This run uses the IHP SG13G2 PDK with a modified .lib file. The gates' delay, capacitance and power values were changed, so the results differ from those of the original IHP SG13G2. The other PDK files (.lef, .gds, wire RC) are unchanged.

[config.mk]
export PLATFORM = ihp-sg13g2
export DESIGN_NAME = atm_session_ctrl
export DESIGN_NICKNAME = d
export VERILOG_FILES = /design/src/rtl/atm_pkg.sv /design/src/rtl/atm_idle_timer.sv /design/src/rtl/atm_session_ctrl.sv
export SDC_FILE = /design/constraint.sdc
export NUM_CORES = 1
export LEC_CHECK = 0
export BUFFER_PORTS_ARGS = -buffer_cell sg13g2_buf_2
export CAP_MARGIN = 20
export CORE_UTILIZATION = 55
export DETAILED_ROUTE_END_ITERATION = 12
export HOLD_SLACK_MARGIN = 0.1
export LIB_FILES = /design/modified/sg13g2_stdcell_typ_1p20V_25C.lib
export PLACE_DENSITY_LB_ADDON = 0.08
export REMOVE_ABC_BUFFERS = 1
export SYNTH_ARGS = -nofsm -noshare
export SYNTH_HDL_FRONTEND = slang
export SYNTH_SLANG_ARGS = --single-unit
[constraint.sdc]
create_clock -name clk -period 1.3 [get_ports clk]
set_input_delay 0.13 -clock clk [delete_from_list [all_inputs] [get_ports clk]]
set_output_delay 0.13 -clock clk [all_outputs]
set_load 0.05 [all_outputs]
[src/rtl/atm_pkg.sv]
// atm_pkg: state encodings and menu option codes shared by the ATM session controller
package atm_pkg;
  typedef enum logic [2:0] {
    S_IDLE = 3'b000,
    S_PIN  = 3'b001,
    S_MENU = 3'b010,
    S_BAL  = 3'b011,
    S_WDR  = 3'b100,
    S_DEP  = 3'b101,
    S_EJ   = 3'b110,
    S_LOCK = 3'b111
  } state_t;
  localparam logic [1:0] OPT_EXIT = 2'b00;
  localparam logic [1:0] OPT_BAL  = 2'b01;
  localparam logic [1:0] OPT_WDR  = 2'b10;
  localparam logic [1:0] OPT_DEP  = 2'b11;
endpackage

[src/rtl/atm_idle_timer.sv]
// atm_idle_timer: inactivity counter that saturates at TIMEOUT and flags terminal count
module atm_idle_timer #(
  parameter int TIMEOUT = 255
) (
  input  logic clk,
  input  logic rst,
  input  logic clr,
  input  logic en,
  output logic tc
);
  localparam int TW = $clog2(TIMEOUT + 1);
  logic [TW-1:0] cnt;
  assign tc = cnt == TW'(TIMEOUT);
  always_ff @(posedge clk)
    if (rst || clr) cnt <= '0;
    else if (en && !tc) cnt <= cnt + 1'b1;
endmodule

[src/rtl/atm_session_ctrl.sv]
// atm_session_ctrl: card session FSM with PIN retry lockout, idle timeout and balance register
module atm_session_ctrl
  import atm_pkg::*;
#(
  parameter int BAL_W     = 16,
  parameter int MAX_TRIES = 3,
  parameter int TIMEOUT   = 255,
  parameter int INIT_BAL  = 1000
) (
  input  logic             clk,
  input  logic             rst,
  input  logic             card,
  input  logic             pin_ok,
  input  logic             pin_bad,
  input  logic [1:0]       opt,
  input  logic             sel,
  input  logic [BAL_W-1:0] amt,
  input  logic             amt_vld,
  output logic [2:0]       state,
  output logic [BAL_W-1:0] bal,
  output logic             show_bal,
  output logic             dispense,
  output logic             accept,
  output logic             err,
  output logic             eject,
  output logic             lock
);
  state_t st, st_nx;
  logic [2:0] tries;
  logic [2:0] tries_inc;
  logic [BAL_W:0] sum;
  logic tc, clr, en, bad, live, wdr_go, dep_go, wdr_ok, dep_ok;
  assign tries_inc = tries + 3'd1;
  assign bad = pin_bad;
  assign sum = {1'b0, bal} + {1'b0, amt};
  // live: card still present and the idle timer has not fired, so events may act
  assign live = card && !tc;
  assign wdr_go = st == S_WDR && live && amt_vld;
  assign dep_go = st == S_DEP && live && amt_vld;
  assign wdr_ok = amt != '0 && amt <= bal;
  assign dep_ok = amt != '0 && !sum[BAL_W];
  assign en = st inside {S_PIN, S_MENU, S_WDR, S_DEP};
  assign clr = st_nx != st || pin_ok || pin_bad || sel || amt_vld;
  atm_idle_timer #(.TIMEOUT(TIMEOUT)) u_timer (
    .clk(clk),
    .rst(rst),
    .clr(clr),
    .en (en),
    .tc (tc)
  );
  always_ff @(posedge clk)
    if (rst) st <= S_IDLE;
    else st <= st_nx;
  always_comb begin
    st_nx = st;
    case (st)
      S_IDLE: st_nx = card ? S_PIN : S_IDLE;
      S_PIN:  st_nx = !card ? S_IDLE : tc ? S_EJ :
                      bad ? (tries_inc == 3'(MAX_TRIES) ? S_LOCK : S_PIN) :
                      pin_ok ? S_MENU : S_PIN;
      S_MENU: st_nx = !card ? S_IDLE : tc ? S_EJ : !sel ? S_MENU :
                      opt == OPT_BAL ? S_BAL : opt == OPT_WDR ? S_WDR :
                      opt == OPT_DEP ? S_DEP : S_EJ;
      S_BAL:  st_nx = card ? S_MENU : S_IDLE;
      S_WDR,
      S_DEP:  st_nx = !card ? S_IDLE : tc ? S_EJ : amt_vld ? S_MENU : st;
      S_EJ:   st_nx = card ? S_EJ : S_IDLE;
      S_LOCK: st_nx = S_LOCK;
    endcase
  end
  always_comb begin
    state    = st;
    show_bal = st == S_BAL;
    eject    = st == S_EJ;
    lock     = st == S_LOCK;
  end
  always_ff @(posedge clk)
    if (rst) begin
      bal      <= BAL_W'(INIT_BAL);
      tries    <= '0;
      dispense <= 1'b0;
      accept   <= 1'b0;
      err      <= 1'b0;
    end else begin
      bal      <= wdr_go && wdr_ok ? bal - amt : dep_go && dep_ok ? sum[BAL_W-1:0] : bal;
      tries    <= st == S_IDLE && card ? '0 : st == S_PIN && live && bad ? tries_inc : tries;
      dispense <= wdr_go && wdr_ok;
      accept   <= dep_go && dep_ok;
      err      <= (wdr_go && !wdr_ok) || (dep_go && !dep_ok);
    end
endmodule

[ihp-sg13g2_excerpts/config.mk]
# Excerpt of ihp-sg13g2/config.mk
# The design's config.mk overrides what is set with ?=.
export DONT_USE_CELLS += \
sg13g2_lgcp_1 \
sg13g2_sighold \
sg13g2_slgcp_1 \
sg13g2_dfrbp_2
export CORE_MARGIN ?= 17.5
export PLACE_DENSITY ?= 0.65
export MIN_ROUTING_LAYER    ?= Metal2
export MAX_ROUTING_LAYER    ?= Metal5
[ihp-sg13g2_excerpts/tech.lef]
# Excerpt of ihp-sg13g2/lef/sg13g2_tech.lef
LAYER Metal2
  TYPE ROUTING ;
  DIRECTION VERTICAL ;
  PITCH 0.48 ;
  WIDTH 0.20 ;
END Metal2
LAYER Metal3
  TYPE ROUTING ;
  DIRECTION HORIZONTAL ;
  PITCH 0.42 ;
  WIDTH 0.20 ;
END Metal3
LAYER Metal4
  TYPE ROUTING ;
  DIRECTION VERTICAL ;
  PITCH 0.48 ;
  WIDTH 0.20 ;
END Metal4
LAYER Metal5
  TYPE ROUTING ;
  DIRECTION HORIZONTAL ;
  PITCH 0.42 ;
  WIDTH 0.20 ;
END Metal5
# Excerpt of ihp-sg13g2/lef/sg13g2_stdcell.lef
SITE CoreSite
  CLASS CORE ;
  SIZE 0.48 BY 3.78 ;
END CoreSite
[ihp-sg13g2_excerpts/setRC.tcl]
# Excerpt of ihp-sg13g2/setRC.tcl
# kohm/um and pF/um, for estimates until the routed wires are extracted.
set_layer_rc -layer Metal2 -resistance 2.53519E-03 -capacitance 1.69121E-04
set_layer_rc -layer Metal3 -resistance 1.54329E-03 -capacitance 1.82832E-04
set_layer_rc -layer Metal4 -resistance 6.31424E-04 -capacitance 1.66454E-04
set_layer_rc -layer Metal5 -resistance 6.84051E-04 -capacitance 8.57431E-05
set_wire_rc -signal -resistance 2.07259E-03 -capacitance 1.73072E-04
set_wire_rc -clock -resistance 2.48603E-03 -capacitance 1.44812E-04
[ihp-sg13g2_excerpts/modified/cells.lib]
/* modified .lib: these are not the original PDK's values */
/* An excerpt, not the whole library; the values are the modified ones that the flow read. Cells:
   for some kinds of gate, the type with the most total area after synthesis of run 1. It also
   covers part of the worst setup path after synthesis of run 1. Some of that path's arcs have their
   delay table, with only the index points near the path's slews and loads. Of an arc's conditions,
   only those that set its delay on the path are kept. The other tables are samples, cut to their
   first index points. Other cells, attributes and tables are omitted. */
/* /design/modified/sg13g2_stdcell_typ_1p20V_25C.lib (modified) */
library (sg13g2_stdcell_typ_1p20V_25C) {
  delay_model : table_lookup;
  capacitive_load_unit (1,pf);
  leakage_power_unit : "1pW";
  time_unit : "1ns";
  voltage_unit : "1V";
  nom_voltage : 1.2;
  power_lut_template (POWER_7x7ds1) {
    variable_1 : input_transition_time;
    variable_2 : total_output_net_capacitance;
  }
  lu_table_template (TIMING_DELAY_7x7ds1) {
    variable_1 : input_net_transition;
    variable_2 : total_output_net_capacitance;
  }
  power_lut_template (passive_POWER_7x1ds1) {
    variable_1 : input_transition_time;
  }
  cell (sg13g2_a21oi_1) {
    area : 9.072;
    cell_leakage_power : 84.713;
    pin (Y) {
      direction : "output";
      function : "!((A1*A2)+B1)";
    }
    pin (A1) {
      direction : "input";
      capacitance : 0.00313448;
    }
    pin (A2) {
      direction : "input";
      capacitance : 0.00317147;
    }
    pin (B1) {
      direction : "input";
      capacitance : 0.00299342;
    }
  }
  cell (sg13g2_a221oi_1) {
    area : 14.5152;
    pin (Y) {
      direction : "output";
      function : "!((A1*A2)+(B1*B2)+C1)";
      timing () {
        related_pin : "A1";
        timing_sense : negative_unate;
        timing_type : combinational;
        when : "(A2 * B1 * !B2 * !C1)";
        cell_rise (TIMING_DELAY_7x7ds1) {
          index_1 ("0.0186, 0.0966, 0.174");
          index_2 ("0.001, 0.0234, 0.039");
          values ( \
            "0.0662098, 0.190557, 0.275851", \
            "0.0837849, 0.209436, 0.294942", \
            "0.0959828, 0.223667, 0.309355" \
          );
        }
      }
    }
    pin (A1) {
      direction : "input";
      capacitance : 0.00308521;
    }
    pin (A2) {
      direction : "input";
      capacitance : 0.00312257;
    }
    pin (B1) {
      direction : "input";
      capacitance : 0.00304151;
    }
    pin (B2) {
      direction : "input";
      capacitance : 0.00314141;
    }
    pin (C1) {
      direction : "input";
      capacitance : 0.00297014;
    }
  }
  cell (sg13g2_and2_1) {
    area : 9.072;
    cell_leakage_power : 103.208;
    pin (X) {
      direction : "output";
      function : "(A*B)";
      timing () {
        related_pin : "A";
        timing_sense : positive_unate;
        timing_type : combinational;
        cell_rise (TIMING_DELAY_7x7ds1) {
          index_1 ("0.0186, 0.0966, 0.174");
          index_2 ("0.001, 0.0234");
          values ( \
            "0.0609937, 0.124275", \
            "0.0906082, 0.154785", \
            "0.110042, 0.174979" \
          );
        }
      }
    }
    pin (A) {
      direction : "input";
      capacitance : 0.00249171;
    }
    pin (B) {
      direction : "input";
      capacitance : 0.0024854;
    }
  }
  cell (sg13g2_buf_1) {
    area : 7.2576;
    cell_leakage_power : 67.2934;
    pin (X) {
      direction : "output";
      function : "A";
    }
    pin (A) {
      direction : "input";
      capacitance : 0.00205968;
    }
  }
  cell (sg13g2_buf_4) {
    area : 14.5152;
    pin (X) {
      direction : "output";
      function : "A";
      timing () {
        related_pin : "A";
        timing_sense : positive_unate;
        timing_type : combinational;
        cell_rise (TIMING_DELAY_7x7ds1) {
          index_1 ("0.0186, 0.0966, 0.174");
          index_2 ("0.001, 0.0936");
          values ( \
            "0.053147, 0.109854", \
            "0.0844215, 0.142015", \
            "0.106552, 0.166" \
          );
        }
      }
    }
    pin (A) {
      direction : "input";
      capacitance : 0.00336896;
    }
  }
  cell (sg13g2_dfrbpq_1) {
    area : 48.9888;
    cell_leakage_power : 581.988;
    pin (Q) {
      direction : "output";
      function : "IQ";
      timing () {
        related_pin : "CLK";
        timing_sense : non_unate;
        timing_type : rising_edge;
        cell_rise (TIMING_DELAY_7x7ds1) {
          index_1 ("0.0186, 0.0966, 0.174");
          index_2 ("0.039, 0.0648, 0.108");
          values ( \
            "0.22779, 0.289598, 0.392404", \
            "0.260695, 0.322196, 0.42507", \
            "0.282657, 0.344148, 0.44699" \
          );
        }
      }
    }
    pin (CLK) {
      direction : "input";
      capacitance : 0.00329592;
      internal_power () {
        rise_power (passive_POWER_7x1ds1) {
          index_1 ("0.0186, 0.0966");
          values ( \
            "0.00905838, 0.00874161" \
          );
        }
      }
    }
    pin (D) {
      direction : "input";
      capacitance : 0.00168935;
    }
    pin (RESET_B) {
      direction : "input";
      capacitance : 0.00605313;
    }
    ff (IQ,IQN) {
      clear : "RESET_B'";
      clocked_on : "CLK";
      next_state : "D";
    }
  }
  cell (sg13g2_inv_1) {
    area : 5.4432;
    cell_leakage_power : 40.9521;
    pin (Y) {
      direction : "output";
      function : "!(A)";
    }
    pin (A) {
      direction : "input";
      capacitance : 0.0028101;
    }
  }
  cell (sg13g2_inv_8) {
    area : 18.144;
    pin (Y) {
      direction : "output";
      function : "!(A)";
      timing () {
        related_pin : "A";
        timing_sense : negative_unate;
        timing_type : combinational;
        cell_fall (TIMING_DELAY_7x7ds1) {
          index_1 ("0.0186, 0.0966, 0.174");
          index_2 ("0.001, 0.1872, 0.312");
          values ( \
            "0.0152996, 0.0694218, 0.10286", \
            "0.0298414, 0.113171, 0.149682", \
            "0.0371709, 0.145759, 0.188692" \
          );
        }
      }
    }
    pin (A) {
      direction : "input";
      capacitance : 0.0220017;
    }
  }
  cell (sg13g2_mux2_1) {
    area : 18.144;
    cell_leakage_power : 194.608;
    pin (X) {
      direction : "output";
      function : "(!S*A0)+(S*A1)";
      timing () {
        related_pin : "S";
        timing_sense : negative_unate;
        timing_type : combinational;
        when : "(A0 * !A1)";
        cell_fall (TIMING_DELAY_7x7ds1) {
          index_1 ("0.0186, 0.0966, 0.174");
          index_2 ("0.001, 0.0234");
          values ( \
            "0.0914806, 0.135091", \
            "0.113515, 0.157078", \
            "0.127556, 0.171041" \
          );
        }
      }
    }
    pin (A0) {
      direction : "input";
      capacitance : 0.00328105;
    }
    pin (A1) {
      direction : "input";
      capacitance : 0.00340384;
    }
    pin (S) {
      direction : "input";
      capacitance : 0.00595937;
    }
  }
  cell (sg13g2_nand2_1) {
    area : 7.2576;
    cell_leakage_power : 70.6837;
    pin (Y) {
      direction : "output";
      function : "!(A*B)";
    }
    pin (A) {
      direction : "input";
      capacitance : 0.00346312;
    }
    pin (B) {
      direction : "input";
      capacitance : 0.00357374;
    }
  }
  cell (sg13g2_nand3_1) {
    area : 9.072;
    pin (Y) {
      direction : "output";
      function : "!(A*B*C)";
      timing () {
        related_pin : "B";
        timing_sense : negative_unate;
        timing_type : combinational;
        cell_fall (TIMING_DELAY_7x7ds1) {
          index_1 ("0.0186, 0.0966");
          index_2 ("0.001, 0.0234");
          values ( \
            "0.032522, 0.115072", \
            "0.0483735, 0.13607" \
          );
        }
      }
    }
    pin (A) {
      direction : "input";
      capacitance : 0.00345572;
    }
    pin (B) {
      direction : "input";
      capacitance : 0.00361139;
    }
    pin (C) {
      direction : "input";
      capacitance : 0.003575;
    }
  }
  cell (sg13g2_nor2_1) {
    area : 7.2576;
    cell_leakage_power : 65.5096;
    pin (Y) {
      direction : "output";
      function : "!(A+B)";
      timing () {
        related_pin : "A";
        timing_sense : negative_unate;
        timing_type : combinational;
        cell_rise (TIMING_DELAY_7x7ds1) {
          index_1 ("0.0186, 0.0966");
          index_2 ("0.001, 0.0234");
          values ( \
            "0.0239103, 0.0985627", \
            "0.037398, 0.116303" \
          );
        }
      }
      internal_power () {
        related_pin : "B";
        rise_power (POWER_7x7ds1) {
          index_1 ("0.0186, 0.0966, 0.174");
          index_2 ("0.001, 0.0234");
          values ( \
            "0.00107351, 0.00127431", \
            "0.00103342, 0.00115258", \
            "0.00110748, 0.00114194" \
          );
        }
      }
    }
    pin (A) {
      direction : "input";
      capacitance : 0.00310149;
    }
    pin (B) {
      direction : "input";
      capacitance : 0.00297744;
    }
  }
  cell (sg13g2_o21ai_1) {
    area : 9.072;
    cell_leakage_power : 83.5824;
    pin (Y) {
      direction : "output";
      function : "!((A1+A2)*B1)";
      timing () {
        related_pin : "A1";
        timing_sense : negative_unate;
        timing_type : combinational;
        cell_rise (TIMING_DELAY_7x7ds1) {
          index_1 ("0.0186, 0.0966");
          index_2 ("0.001, 0.0234");
          values ( \
            "0.0661731, 0.221391", \
            "0.0943948, 0.253472" \
          );
        }
      }
      internal_power () {
        related_pin : "B1";
        rise_power (POWER_7x7ds1) {
          index_1 ("0.0186, 0.0966");
          index_2 ("0.001, 0.0234");
          values ( \
            "0.000828547, 0.0010798", \
            "0.000753514, 0.00096433" \
          );
        }
      }
    }
    pin (A1) {
      direction : "input";
      capacitance : 0.0032704;
    }
    pin (A2) {
      direction : "input";
      capacitance : 0.00324038;
    }
    pin (B1) {
      direction : "input";
      capacitance : 0.00311334;
    }
  }
  cell (sg13g2_or2_1) {
    area : 9.072;
    cell_leakage_power : 85.0223;
    pin (X) {
      direction : "output";
      function : "(A+B)";
      timing () {
        related_pin : "A";
        timing_sense : positive_unate;
        timing_type : combinational;
        cell_rise (TIMING_DELAY_7x7ds1) {
          index_1 ("0.0186, 0.0966, 0.174");
          index_2 ("0.001, 0.0234");
          values ( \
            "0.03382, 0.0734046", \
            "0.0561182, 0.0960168", \
            "0.0704982, 0.110918" \
          );
        }
      }
    }
    pin (A) {
      direction : "input";
      capacitance : 0.00313531;
    }
    pin (B) {
      direction : "input";
      capacitance : 0.00291734;
    }
  }
  cell (sg13g2_tiehi) {
    area : 7.2576;
    cell_leakage_power : 69.6793;
    pin (L_HI) {
      direction : "output";
      function : "1";
    }
  }
  cell (sg13g2_xnor2_1) {
    area : 14.5152;
    cell_leakage_power : 116.86;
    pin (Y) {
      direction : "output";
      function : "!(A^B)";
    }
    pin (A) {
      direction : "input";
      capacitance : 0.00590288;
    }
    pin (B) {
      direction : "input";
      capacitance : 0.00534273;
    }
  }
  cell (sg13g2_xor2_1) {
    area : 14.5152;
    pin (X) {
      direction : "output";
      function : "(A^B)";
      timing () {
        related_pin : "B";
        timing_sense : positive_unate;
        timing_type : combinational;
        when : "!A";
        cell_fall (TIMING_DELAY_7x7ds1) {
          index_1 ("0.0186, 0.0966");
          index_2 ("0.001, 0.0234");
          values ( \
            "0.0518173, 0.0908006", \
            "0.0717939, 0.111702" \
          );
        }
      }
    }
    pin (A) {
      direction : "input";
      capacitance : 0.00603253;
    }
    pin (B) {
      direction : "input";
      capacitance : 0.00539239;
    }
  }
}
The following results are with the modified .lib, not the original.
---- The excerpt's cells in the synthesized netlist of run 1 ----
cells by type
  cell type                      count  area (µm²)
  dfrbpq_1                       33     1,616.6
  nor2_1                         58     420.9
  o21ai_1                        43     390.1
  a21oi_1                        41     372.0
  nand2_1                        38     275.8
  nand3_1                        29     263.1
  xnor2_1                        15     217.7
  buf_1                          29     210.5
  mux2_1                         11     199.6
  a221oi_1                       11     159.7
  buf_4                          11     159.7
  xor2_1                         10     145.2
  inv_1                          26     141.5
  and2_1                         12     108.9
  or2_1                          9      81.6
  inv_8                          2      36.3
  tiehi                          1      7.3
  types not in the excerpt (20)  142    1,637.9
  all cells                      521    6,444.2

---- Cell delays on the worst setup path before layout of run 1 ----
No wires, ideal clock.
start of the path
  path type ............................... register to register
  launch clock arrival .................... 0.0000 ns
arc by arc
  cell type  timing arc  edge in and out  input transition (ns)  fanout  load capacitance (pF)  cell delay (ns)  output arrival (ns)
  dfrbpq_1   CLK to Q    rise to rise     0.0000                 2       0.0658                 0.2842           0.2842
  buf_16     A to X      rise to rise     0.2347                 7       0.0417                 0.1054           0.3895
  inv_8      A to Y      rise to fall     0.0258                 5       0.0154                 0.0210           0.4105
  a22oi_1    A1 to Y     fall to rise     0.0131                 2       0.0070                 0.0542           0.4648
  nand3_1    B to Y      rise to fall     0.0615                 2       0.0063                 0.0614           0.5262
  o21ai_1    A1 to Y     fall to rise     0.0487                 5       0.0158                 0.1805           0.7067
  o21ai_1    A2 to Y     rise to fall     0.1882                 2       0.0056                 0.1014           0.8080
  a221oi_1   A1 to Y     fall to rise     0.0636                 1       0.0035                 0.0904           0.8984
  buf_4      A to X      rise to rise     0.0710                 6       0.0203                 0.0861           0.9845
  o21ai_1    A2 to Y     rise to fall     0.0295                 1       0.0032                 0.0516           1.0361
  buf_4      A to X      fall to fall     0.0410                 7       0.0286                 0.0693           1.1054
  nand2_2    B to Y      fall to rise     0.0278                 7       0.0393                 0.0514           1.1568
  mux2_1     S to X      rise to fall     0.0568                 1       0.0053                 0.1107           1.2674
  xor2_1     B to X      fall to fall     0.0280                 2       0.0063                 0.0635           1.3309
  a21o_1     A2 to X     fall to fall     0.0374                 1       0.0028                 0.0703           1.4012
  a21o_1     A1 to X     fall to fall     0.0169                 1       0.0017                 0.0579           1.4591
at the end point
  data arrival time ....................... 1.4591 ns
  data required time ...................... 1.2002 ns
  setup slack ............................. -0.2589 ns

The following results are with the modified .lib, not the original.
==> results of run 1 <==
-- logic make-up (layout without fill, tap and decap cells) --
logic type             Yosys count  after routing  synth area share (%)
buffers and inverters           81            307                  11.8
multiplexers                    11             11                  3.10
AND/OR/NAND/NOR                235            235                  32.5
AO/OA/AOI/OAI                  135            135                  21.8
XOR/XNOR                        25             25                  5.63
flip-flops                      33             33                  25.1
other                            1             33                 0.113
-- registers in the layout (all words and copies together), names as in the netlist --
register     flops
dispense         1
accept           1
state            3
tries            3
err              1
bal             16
u_timer.cnt      8
-- path summary, 6_finish.rpt --
check,startpoint,end,cells past startpoint
setup / recovery,bal[6],bal[4],17
setup reg to reg,bal[6],bal[4],17
hold / removal,amt_vld,err,4
hold reg to reg,u_timer.cnt[6],u_timer.cnt[6],2
-- worst max-delay path: stages, from the launching register on --
cell	delay, ns
dfrbpq_2	0.17
buf_2	0.06
nor2b_2	0.05
a21oi_2	0.03
o21ai_1	0.12
o21ai_1	0.10
o21ai_1	0.15
a221oi_1	0.10
o21ai_1	0.11
buf_2	0.10
buf_8	0.06
buf_2	0.06
buf_1	0.05
nand3_1	0.06
o21ai_1	0.07
xnor2_1	0.12
a21o_1	0.08
a21oi_1	0.04
-- cells in the mapped netlist (2+ instances only) --
| master | n | area [um2] |
|---|---|---|
| nor4_1 | 9 | 98.0 |
| nor3_1 | 13 | 118 |
| or3_1 | 4 | 50.8 |
| buf_1 | 29 | 210 |
| nand2_1 | 38 | 276 |
| nand4_1 | 12 | 131 |
| and3_1 | 6 | 76.2 |
| nand3_1 | 29 | 263 |
| inv_1 | 26 | 142 |
| and2_1 | 12 | 109 |
| inv_8 | 2 | 36.3 |
| a21o_1 | 26 | 330 |
| xor2_1 | 10 | 145 |
| nor2b_1 | 11 | 99.8 |
| buf_8 | 4 | 94.3 |
| a22oi_1 | 14 | 152 |
| a21oi_1 | 41 | 372 |
| a221oi_1 | 11 | 160 |
| and4_1 | 2 | 29.0 |
| xnor2_1 | 15 | 218 |
| nand2b_1 | 21 | 191 |
| nand3b_1 | 3 | 38.1 |
| buf_4 | 11 | 160 |
| o21ai_1 | 43 | 390 |
| mux2_1 | 11 | 200 |
| or4_1 | 3 | 43.5 |
| dfrbpq_1 | 33 | 1620 |
| buf_2 | 8 | 72.6 |
| or2_1 | 9 | 81.6 |
| nor2_1 | 58 | 421 |
-- power groups by stage --
stage | combinational [mW] | sequential [mW] | clock (mW)
CTS | 0.282 | 1.11 | 0.566
finish | 0.304 | 1.11 | 0.547
global placement | 0.266 | 1.12 | 0
detailed placement | 0.274 | 1.12 | 0
global route | 0.345 | 1.11 | 0.610
floorplan | 0.134 | 1.13 | 0
-- cell type report --
cell class,instances,area (um2)
inverter,28,180
clock buffer,16,232
timing repair buffer,263,2320
sequential,33,1620
fill,555,2640
tie,33,240
multi-input combinational,406,4140
-- through the flow --
| step | util, % | area, um2 | power [mW] |
|---|---|---|---|
| after floorplan | - | 6090 | 1.26 |
| after global placement | 68.7 | 7820 | 1.39 |
| after global routing | 76.8 | 8740 | 2.07 |
| after CTS | 73.5 | 8360 | 1.96 |
| final | 76.8 | 8740 | 1.96 |
| after detailed placement | 68.7 | 7820 | 1.40 |
-- timing repair --
action	CTS	global route
hold buffers	1	0
pin swaps	45	47
setup endpoints to repair	18	25
resized for setup	24	28
setup buffers	30	31
hold endpoints to repair	3	0
-- layer usage --
metal   vias up  routed length [um]  GRT usage [%]
Metal5        -                   0              0
Metal4        0                1080          0.227
Metal2     2005                8400           27.4
Metal1     2296                   -              -
Metal3      210                6330           15.2
-- layout by cell type, fill, tap and decap left out, types with 6 or more instances in the layout --
| cell type | count |
|---|---|
| nand2_1 | 34 |
| dfrbpq_1 | 29 |
| mux2_1 | 11 |
| nand4_1 | 12 |
| or2_1 | 9 |
| nor3_1 | 13 |
| and2_1 | 11 |
| and3_1 | 6 |
| nand2b_1 | 21 |
| buf_1 | 177 |
| a22oi_1 | 14 |
| a21oi_1 | 36 |
| buf_2 | 66 |
| tiehi | 33 |
| nor4_1 | 6 |
| nor2_1 | 57 |
| nor2b_1 | 11 |
| xor2_1 | 10 |
| buf_8 | 16 |
| o21ai_1 | 43 |
| buf_4 | 19 |
| nand3_1 | 29 |
| a21o_1 | 26 |
| inv_1 | 25 |
| a221oi_1 | 11 |
| xnor2_1 | 15 |
==> results_dict.tcl, run 1 <==
set metrics [dict create \
    rsz0062_at_grt "yes" \
    dp.cells 713 \
    final.min_clock_period_ns 1.64 \
    num_vias 4511 \
    drt-initial-drc-count 298 \
    die_h_um 143 \
    synth_area_um2 6440 \
    synthFlopType "dfrbpq_1" \
    r2r_slack_ns -0.34 \
    timing.fmax_mhz 609 \
    start_util_pct 56.6 \
    grt_antenna_before_repair 0 \
    drc 0 \
    synth_area_per_cell_um2 12.4 \
    vdd_drop_max_v 0.00401 \
    clk_latency_ns 0.16 \
    critical_path_arrival_ns 1.70 \
    relSlewSlack_pct 92.8 \
    seqPwrFrac_pct 56.6 \
    clock_path_buffers 2 \
    slew_violations 0 \
    grt_use_total_pct 10.4 \
    wl_per_cell_um 20.3 \
    cts_tree "built" \
    skew_ns 0.00493 \
    grt_pass1_wl_um 25100 \
    firstDrtPassIters 5 \
    ys_warn_count 1 \
    gp_congestion 0.482 \
    cp_data_required_time_ns 1.36 \
    ys_types 37 \
    comb_power_share_pct 15.5 \
    setup_viol 18 \
    hold_violations 0 \
    pre_cts_ws_ns -0.306 \
    fp.dieArea_um2 20500 \
    drv_fanout 0 \
    worstHoldPathType "input port to register" \
    finalWirelength_um 15800 \
    synthToLayoutAreaGrowth_pct 35.6 \
    post-dp-hpwl_um 11700 \
    worstSetupPathType "register to register" \
    violations "setup timing" \
    ant_nets 0 \
    drive_above_1_share_pct 16.3 \
    clock-sinks 33 \
    tns_ns -4.62 \
    drv_cap 0 \
    start_kind "register" \
    cts_inserted_buffers 9 \
    diodes 0 \
    worst_pin_slew_ns 0.180 \
    ys_ff_latch 33 \
    rows 28 \
    grt_max_degree 9 \
    clkPwrFrac_pct 27.9 \
    endpoint_kind "register" \
    cts_root_buf "buf_4" \
    nWellTaps 0 \
    swShare_pct 27.0 \
    gr-total-overflow 0 \
    holdWs_ns 0.164 \
    status "finished with violations" \
    postSynthCellCount 521 \
    timing.final.ws_setup_ns -0.341 \
    nNetsFinal 799 \
    ctsHtreeMaxLevel 3 \
    fin_cells 779 \
    cellLeakagePower_nw 204 \
    seq_area_frac_synth_pct 25.1 \
    design.core.area_um2 11400 \
    fp.dieW_um 143 \
    internal-power_mw 1.43 \
    grt_pass1_vias 4326 \
    worstPathMaxFanout 4 \
    period_share_pct 126 \
    avgViaCountPerCell 5.79 \
    ios 50 \
    powerDensity_nw_per_um2 225 \
    io_buffers 49 \
    clkTransAtPathRegs_ns 0.03 \
    switchingPower_mw 0.530 \
]
Power figures use the tool's default switching activity.
==> run 2: changes to the inputs <==
ABC_AREA = 1   (was unset)
CORE_UTILIZATION = 54   (was 55)
The following results are with the modified .lib, not the original.
==> results_dict.tcl, run 2 <==
set metrics [dict create \
    synthToLayoutAreaGrowth_pct 35.6 \
    postSynthCellCount 494 \
    ys_types 27 \
    worstSetupPathType "register to register" \
    cts_inserted_buffers 9 \
    nNetsFinal 714 \
    wl_per_cell_um 19.0 \
    vdd_drop_max_v 0.0111 \
    synthFlopType "dfrbpq_1" \
    firstDrtPassIters 5 \
    grt_max_degree 9 \
    drt-initial-drc-count 358 \
    slew_violations 0 \
    clock_path_buffers 2 \
    ant_nets 0 \
    violations "setup timing" \
    worst_pin_slew_ns 0.206 \
    path_common_cell "buf_1" \
    cellLeakagePower_nw 193 \
    mostFrequentLayoutCells "buf_1, nor2_1, inv_1, buf_2, nor2b_2" \
    skew_ns 0.00663 \
    design.core.area_um2 10000 \
    grt_pass1_wl_um 20600 \
    rsz0062_at_grt "yes" \
    post-synth-top-count-cell "nor2_1" \
    crit_family "buffers and inverters" \
    cts_tree "built" \
    nWellTaps 0 \
    synth_area_leaders "dfrbpq_1, nor2_1, inv_1, nor2b_1, nor3_1" \
    gp_congestion 0.473 \
    crit_slowest_cell "dfrbpq_2" \
    total_power_mw 1.93 \
    grt_use_total_pct 9.29 \
    seq_area_frac_synth_pct 28.7 \
    regMostFlops "bal" \
    start_kind "register" \
    ctsHtreeMaxLevel 3 \
    timing.fmax_mhz 672 \
    drive_above_1_share_pct 24.1 \
    rows 26 \
    status "finished with violations" \
    synth_area_um2 5620 \
    fp.dieW_um 137 \
    worstPathMaxFanout 3 \
    diodes 0 \
    setup_viol 17 \
    cts_root_buf "buf_4" \
    reg_top3 "bal: 16 flops, u_timer.cnt: 8 flops" \
    final_common_cell "buf_1" \
    ys_ff_latch 33 \
    clk_latency_ns 0.17 \
    design_area_um2 7630 \
    ys_warn_count 1 \
    tns_ns -2.25 \
    num_vias 3731 \
    relSlewSlack_pct 91.8 \
    worst_path_largest_cell_delay_ns 0.17 \
    gr-total-overflow 0 \
    drv_cap 0 \
    drc 0 \
    synth_top_cell_by_area "dfrbpq_1" \
    ios 50 \
    synthTopCellsByCount "nor2_1, inv_1, nor2b_1" \
    fp.dieArea_um2 18800 \
    finalWirelength_um 13200 \
    grt_antenna_before_repair 0 \
    period_share_pct 115 \
    powerDensity_nw_per_um2 253 \
    drv_fanout 0 \
    clkTransAtPathRegs_ns 0.04 \
    endpoint_kind "register" \
    timing.final.ws_setup_ns -0.189 \
    avgViaCountPerCell 5.38 \
    largest_reg_flops 16 \
    clock-sinks 33 \
    synth_area_per_cell_um2 11.4 \
    cp_data_required_time_ns 1.37 \
    postPlaceCellArea_um2 6620 \
    critical_path_buf_inv_count 17 \
    finish.utilization_pct 76.3 \
    start_util_pct 56.2 \
    final.min_clock_period_ns 1.49 \
    worstHoldPathType "input port to register" \
    post-dp-hpwl_um 9410 \
    die_h_um 137 \
    grt_pass1_vias 3540 \
    hold_violations 0 \
    yosysTopAreaCellShare_pct 28.7 \
    io_buffers 49 \
    pre_cts_ws_ns -0.156 \
    critical_path_arrival_ns 1.56 \
]
==> run 2: cell type report <==
| cell class | instances | area [um2] |
|---|---|---|
| clock buffer | 16 | 232 |
| fill | 460 | 2370 |
| inverter | 88 | 495 |
| multi-input combinational | 356 | 3480 |
| sequential | 33 | 1620 |
| tie | 33 | 240 |
| timing repair buffer | 168 | 1560 |
==> run 2: metrics by stage <==
| step | hold WS, ns | instances |
|---|---|---|
| CTS | 0.106 | 674 |
| global route | 0.154 | 694 |
| detailed placement | 0.216 | 632 |
| global placement | 0.214 | 632 |
| finish | 0.159 | 694 |
| floorplan | 0.170 | 510 |
==> run 2: layer usage <==
layer | vias to the layer above | routed length, um | share of wire, % | GRT usage [%]
Metal4 | 2 | 827 | 6.3 | 0.122
Metal5 | - | 6 | 0.045 | 0
Metal2 | 1618 | 7000 | 53 | 24.8
Metal3 | 178 | 5380 | 41 | 13.7
Metal1 | 1933 | - | - | -
==> run 2: timing repair <==
item                                   in CTS  in global routing
hold buffers                                0                  1
setup endpoints to repair                  18                 25
gates resized for setup                    31                 32
endpoints found under the hold margin       0                  1
pin swaps                                   5                  7
setup buffers                              28                 20
==> run 2: worst paths after layout <==
kind / slack (ns) / depth (start not counted) / startpoint / to
max: -0.19 / 27 / bal[1] / bal[3]
min: 0.16 / 5 / pin_bad / tries[0]
max reg2reg: -0.19 / 27 / bal[1] / bal[3]
min reg2reg: 0.23 / 2 / u_timer.cnt[3] / u_timer.cnt[3]
==> run 2: worst register-to-register path: stages, from the launching register on <==
cell and delay [ns]:
dfrbpq_2 0.17, xor2_1 0.08, nor2b_2 0.02, nor2b_2 0.03, nor2b_2 0.02, nor2b_2 0.04, buf_1 0.06, buf_1 0.05
buf_1 0.05, buf_1 0.04, buf_1 0.05, buf_1 0.05, buf_1 0.05, buf_1 0.05, buf_1 0.05, buf_1 0.05
buf_1 0.05, buf_1 0.05, buf_1 0.05, buf_1 0.04, buf_1 0.04, buf_1 0.05, inv_1 0.04, nor4_2 0.09
nor2_1 0.03, nand2b_1 0.05, nand2_1 0.02, nand2_1 0.03
==> run 2: where the power goes <==
| group | internal [mW] | switching [mW] | total, mW |
|---|---|---|---|
| sequential | 1.11 | 0.00328 | 1.11 |
| combinational | 0.0773 | 0.189 | 0.266 |
| clock | 0.238 | 0.314 | 0.552 |
| total | 1.42 | 0.506 | 1.93 |
==> run 2: logic make-up (layout without fill, tap and decap cells) <==
logic type	count (synthesis)	after routing	share of synthesized area [%]
xor gates and xnor gates	7	7	1.81
DFF	33	33	28.7
AOI/OAI and AO/OA	48	48	8.74
other	1	33	0.129
buffers and inverters	104	272	13.5
and+or+nand+nor	301	301	47.1
==> run 3: changes to the inputs <==
ABC_AREA = unset   (was 1)
CORE_MARGIN = 20   (was unset)
CORE_UTILIZATION = 55   (was 54)
The following results are with the modified .lib, not the original.
==> results_dict.tcl, run 3 (synthesized netlist as in run 1, its figures left out) <==
set metrics [dict create \
    holdWs_ns 0.163 \
    worstHoldPathType "input port to register" \
    clk_latency_ns 0.17 \
    drt-initial-drc-count 445 \
    endpoint_kind "register" \
    final.min_clock_period_ns 1.60 \
    drv_fanout 0 \
    drive_above_1_share_pct 17.7 \
    ant_nets 0 \
    crit_slowest_cell "dfrbpq_2" \
    critical_path_arrival_ns 1.66 \
    fp.dieW_um 148 \
    gp_congestion 0.496 \
    mostFrequentLayoutCells "buf_1, buf_2, nor2_1, o21ai_1" \
    final_common_cell "buf_1" \
    grt_pass1_wl_um 26000 \
    cts_tree "built" \
    num_vias 4765 \
    status "finished with violations" \
    rr_endpoint "bal[14]" \
    timing.final.ws_setup_ns -0.302 \
    clkTransAtPathRegs_ns 0.04 \
    r2r_slack_ns -0.30 \
    cp_cell_sequence "buf_8 -> inv_8 -> a22oi_1 -> nand3_1 -> buf_1 -> nor3_1 -> o21ai_1 -> a221oi_1 -> buf_1 -> nand3_1 -> buf_8 -> nand2_2 -> buf_1 -> mux2_1 -> xnor2_1 -> a21o_1 -> a21oi_2" \
    dr_wl_metal4_um 1690 \
    start_kind "register" \
    critical_path_buf_inv_count 6 \
    hold_violations 0 \
    grt_pass1_vias 4424 \
    period_share_pct 123 \
    grt_use_total_pct 10.2 \
    crit_family "compound AO/OA/AOI/OAI gates" \
    drv_cap 0 \
    slew_violations 0 \
    skew_ns 0.00732 \
    path_common_cell "buf_1" \
    cp_data_required_time_ns 1.36 \
    wl_metal2_um 8900 \
    cts_inserted_buffers 9 \
    fp.dieArea_um2 22000 \
    io_buffers 49 \
    post-dp-hpwl_um 12100 \
    avgViaCountPerCell 6.02 \
    violations "setup timing" \
    worstSetupPathType "register to register" \
    drc 0 \
    largest_reg_flops 16 \
    tns_ns -4.82 \
    ios 50 \
    hold_depth 4 \
    powerDensity_nw_per_um2 225 \
    hold_path_end "err" \
    diodes 0 \
    worst_path_largest_cell_delay_ns 0.18 \
    setup_viol 19 \
    rows 27 \
    relSlewSlack_pct 92.3 \
    r2r_start "bal[5]" \
    design.core.area_um2 11000 \
    die_h_um 148 \
    ctsHtreeMaxLevel 3 \
    cts_root_buf "buf_4" \
    gr-total-overflow 0 \
    nWellTaps 0 \
    vdd_drop_max_v 0.00452 \
    rsz0062_at_grt "yes" \
    dr_wl_metal3_um 6800 \
    clock_path_buffers 2 \
    wl_per_cell_um 21.9 \
    cellLeakagePower_nw 173 \
    synthToLayoutAreaGrowth_pct 37.0 \
    worstPathMaxFanout 8 \
    start_util_pct 58.5 \
    grt_antenna_before_repair 0 \
    clock-sinks 33 \
    firstDrtPassIters 4 \
    regMostFlops "bal" \
    min_from "amt_vld" \
    finalWirelength_um 17400 \
    reg_top3 "bal: 16 flops, u_timer.cnt: 8 flops" \
    timing.fmax_mhz 624 \
    worst_pin_slew_ns 0.193 \
    grt_max_degree 9 \
    nNetsFinal 812 \
    r2r.worst_path.cells 17 \
]
## run 3: where the power goes
part / switching, mW / internal (mW)
clock network: 0.316 / 0.238
logic: 0.230 / 0.0932
registers: 0.00445 / 1.11
## run 3: timing repair
item / CTS / global route
hold buffers: 1 / 0
endpoints found under the setup margin: 17 / 25
endpoints found under the hold margin: 3 / 0
pin swaps: 41 / 44
resized for setup: 23 / 26
setup buffers: 50 / 23
## run 3: routing by layer
layer	track usage (%)	share of wire, %	vias up
Metal5	0	0	-
Metal4	0.616	9.7	0
Metal3	14.5	39	303
Metal2	27.3	51	2138
Metal1	-	-	2324
## run 3: worst max path at each step
| stage | start | end | cells after the start |
|---|---|---|---|
| final | bal[5] | bal[14] | 17 |
| after global routing | bal[5] | bal[4] | 16 |
| after CTS | bal[5] | bal[13] | 15 |
| after detailed placement | bal[4] | bal[2] | 14 |
| after global placement | bal[4] | bal[2] | 14 |
| after floorplan | bal[4] | bal[5] | 11 |
## run 3: final cells by class
cell class	instances	area, um2
Timing Repair Buffer	276	2380
Tie cell	33	240
Sequential cell	33	1630
Clock buffer	16	232
Fill cell	516	2190
Multi-Input combinational cell	406	4170
Inverter	28	181
## run 3: per-stage QoR
stage	utilization, %	area, um2	setup slack (ns)	total power [mW]	instances
final	80.1	8830	-0.302	1.99	792
after detailed placement	71.3	7860	-0.263	1.40	716
after floorplan	-	6090	-0.690	1.26	500
after global routing	80.1	8830	-0.394	2.08	792
after global placement	71.3	7860	-0.251	1.39	716
after CTS	77.7	8560	-0.160	1.97	779
## run 3: worst reg2reg max path: stages (launching register included)
cell,delay [ns]
dfrbpq_2,0.18
buf_8,0.06
inv_8,0.02
a22oi_1,0.06
nand3_1,0.08
buf_1,0.07
nor3_1,0.09
o21ai_1,0.10
a221oi_1,0.17
buf_1,0.10
nand3_1,0.08
buf_8,0.08
nand2_2,0.04
buf_1,0.07
mux2_1,0.11
xnor2_1,0.07
a21o_1,0.08
a21oi_2,0.04
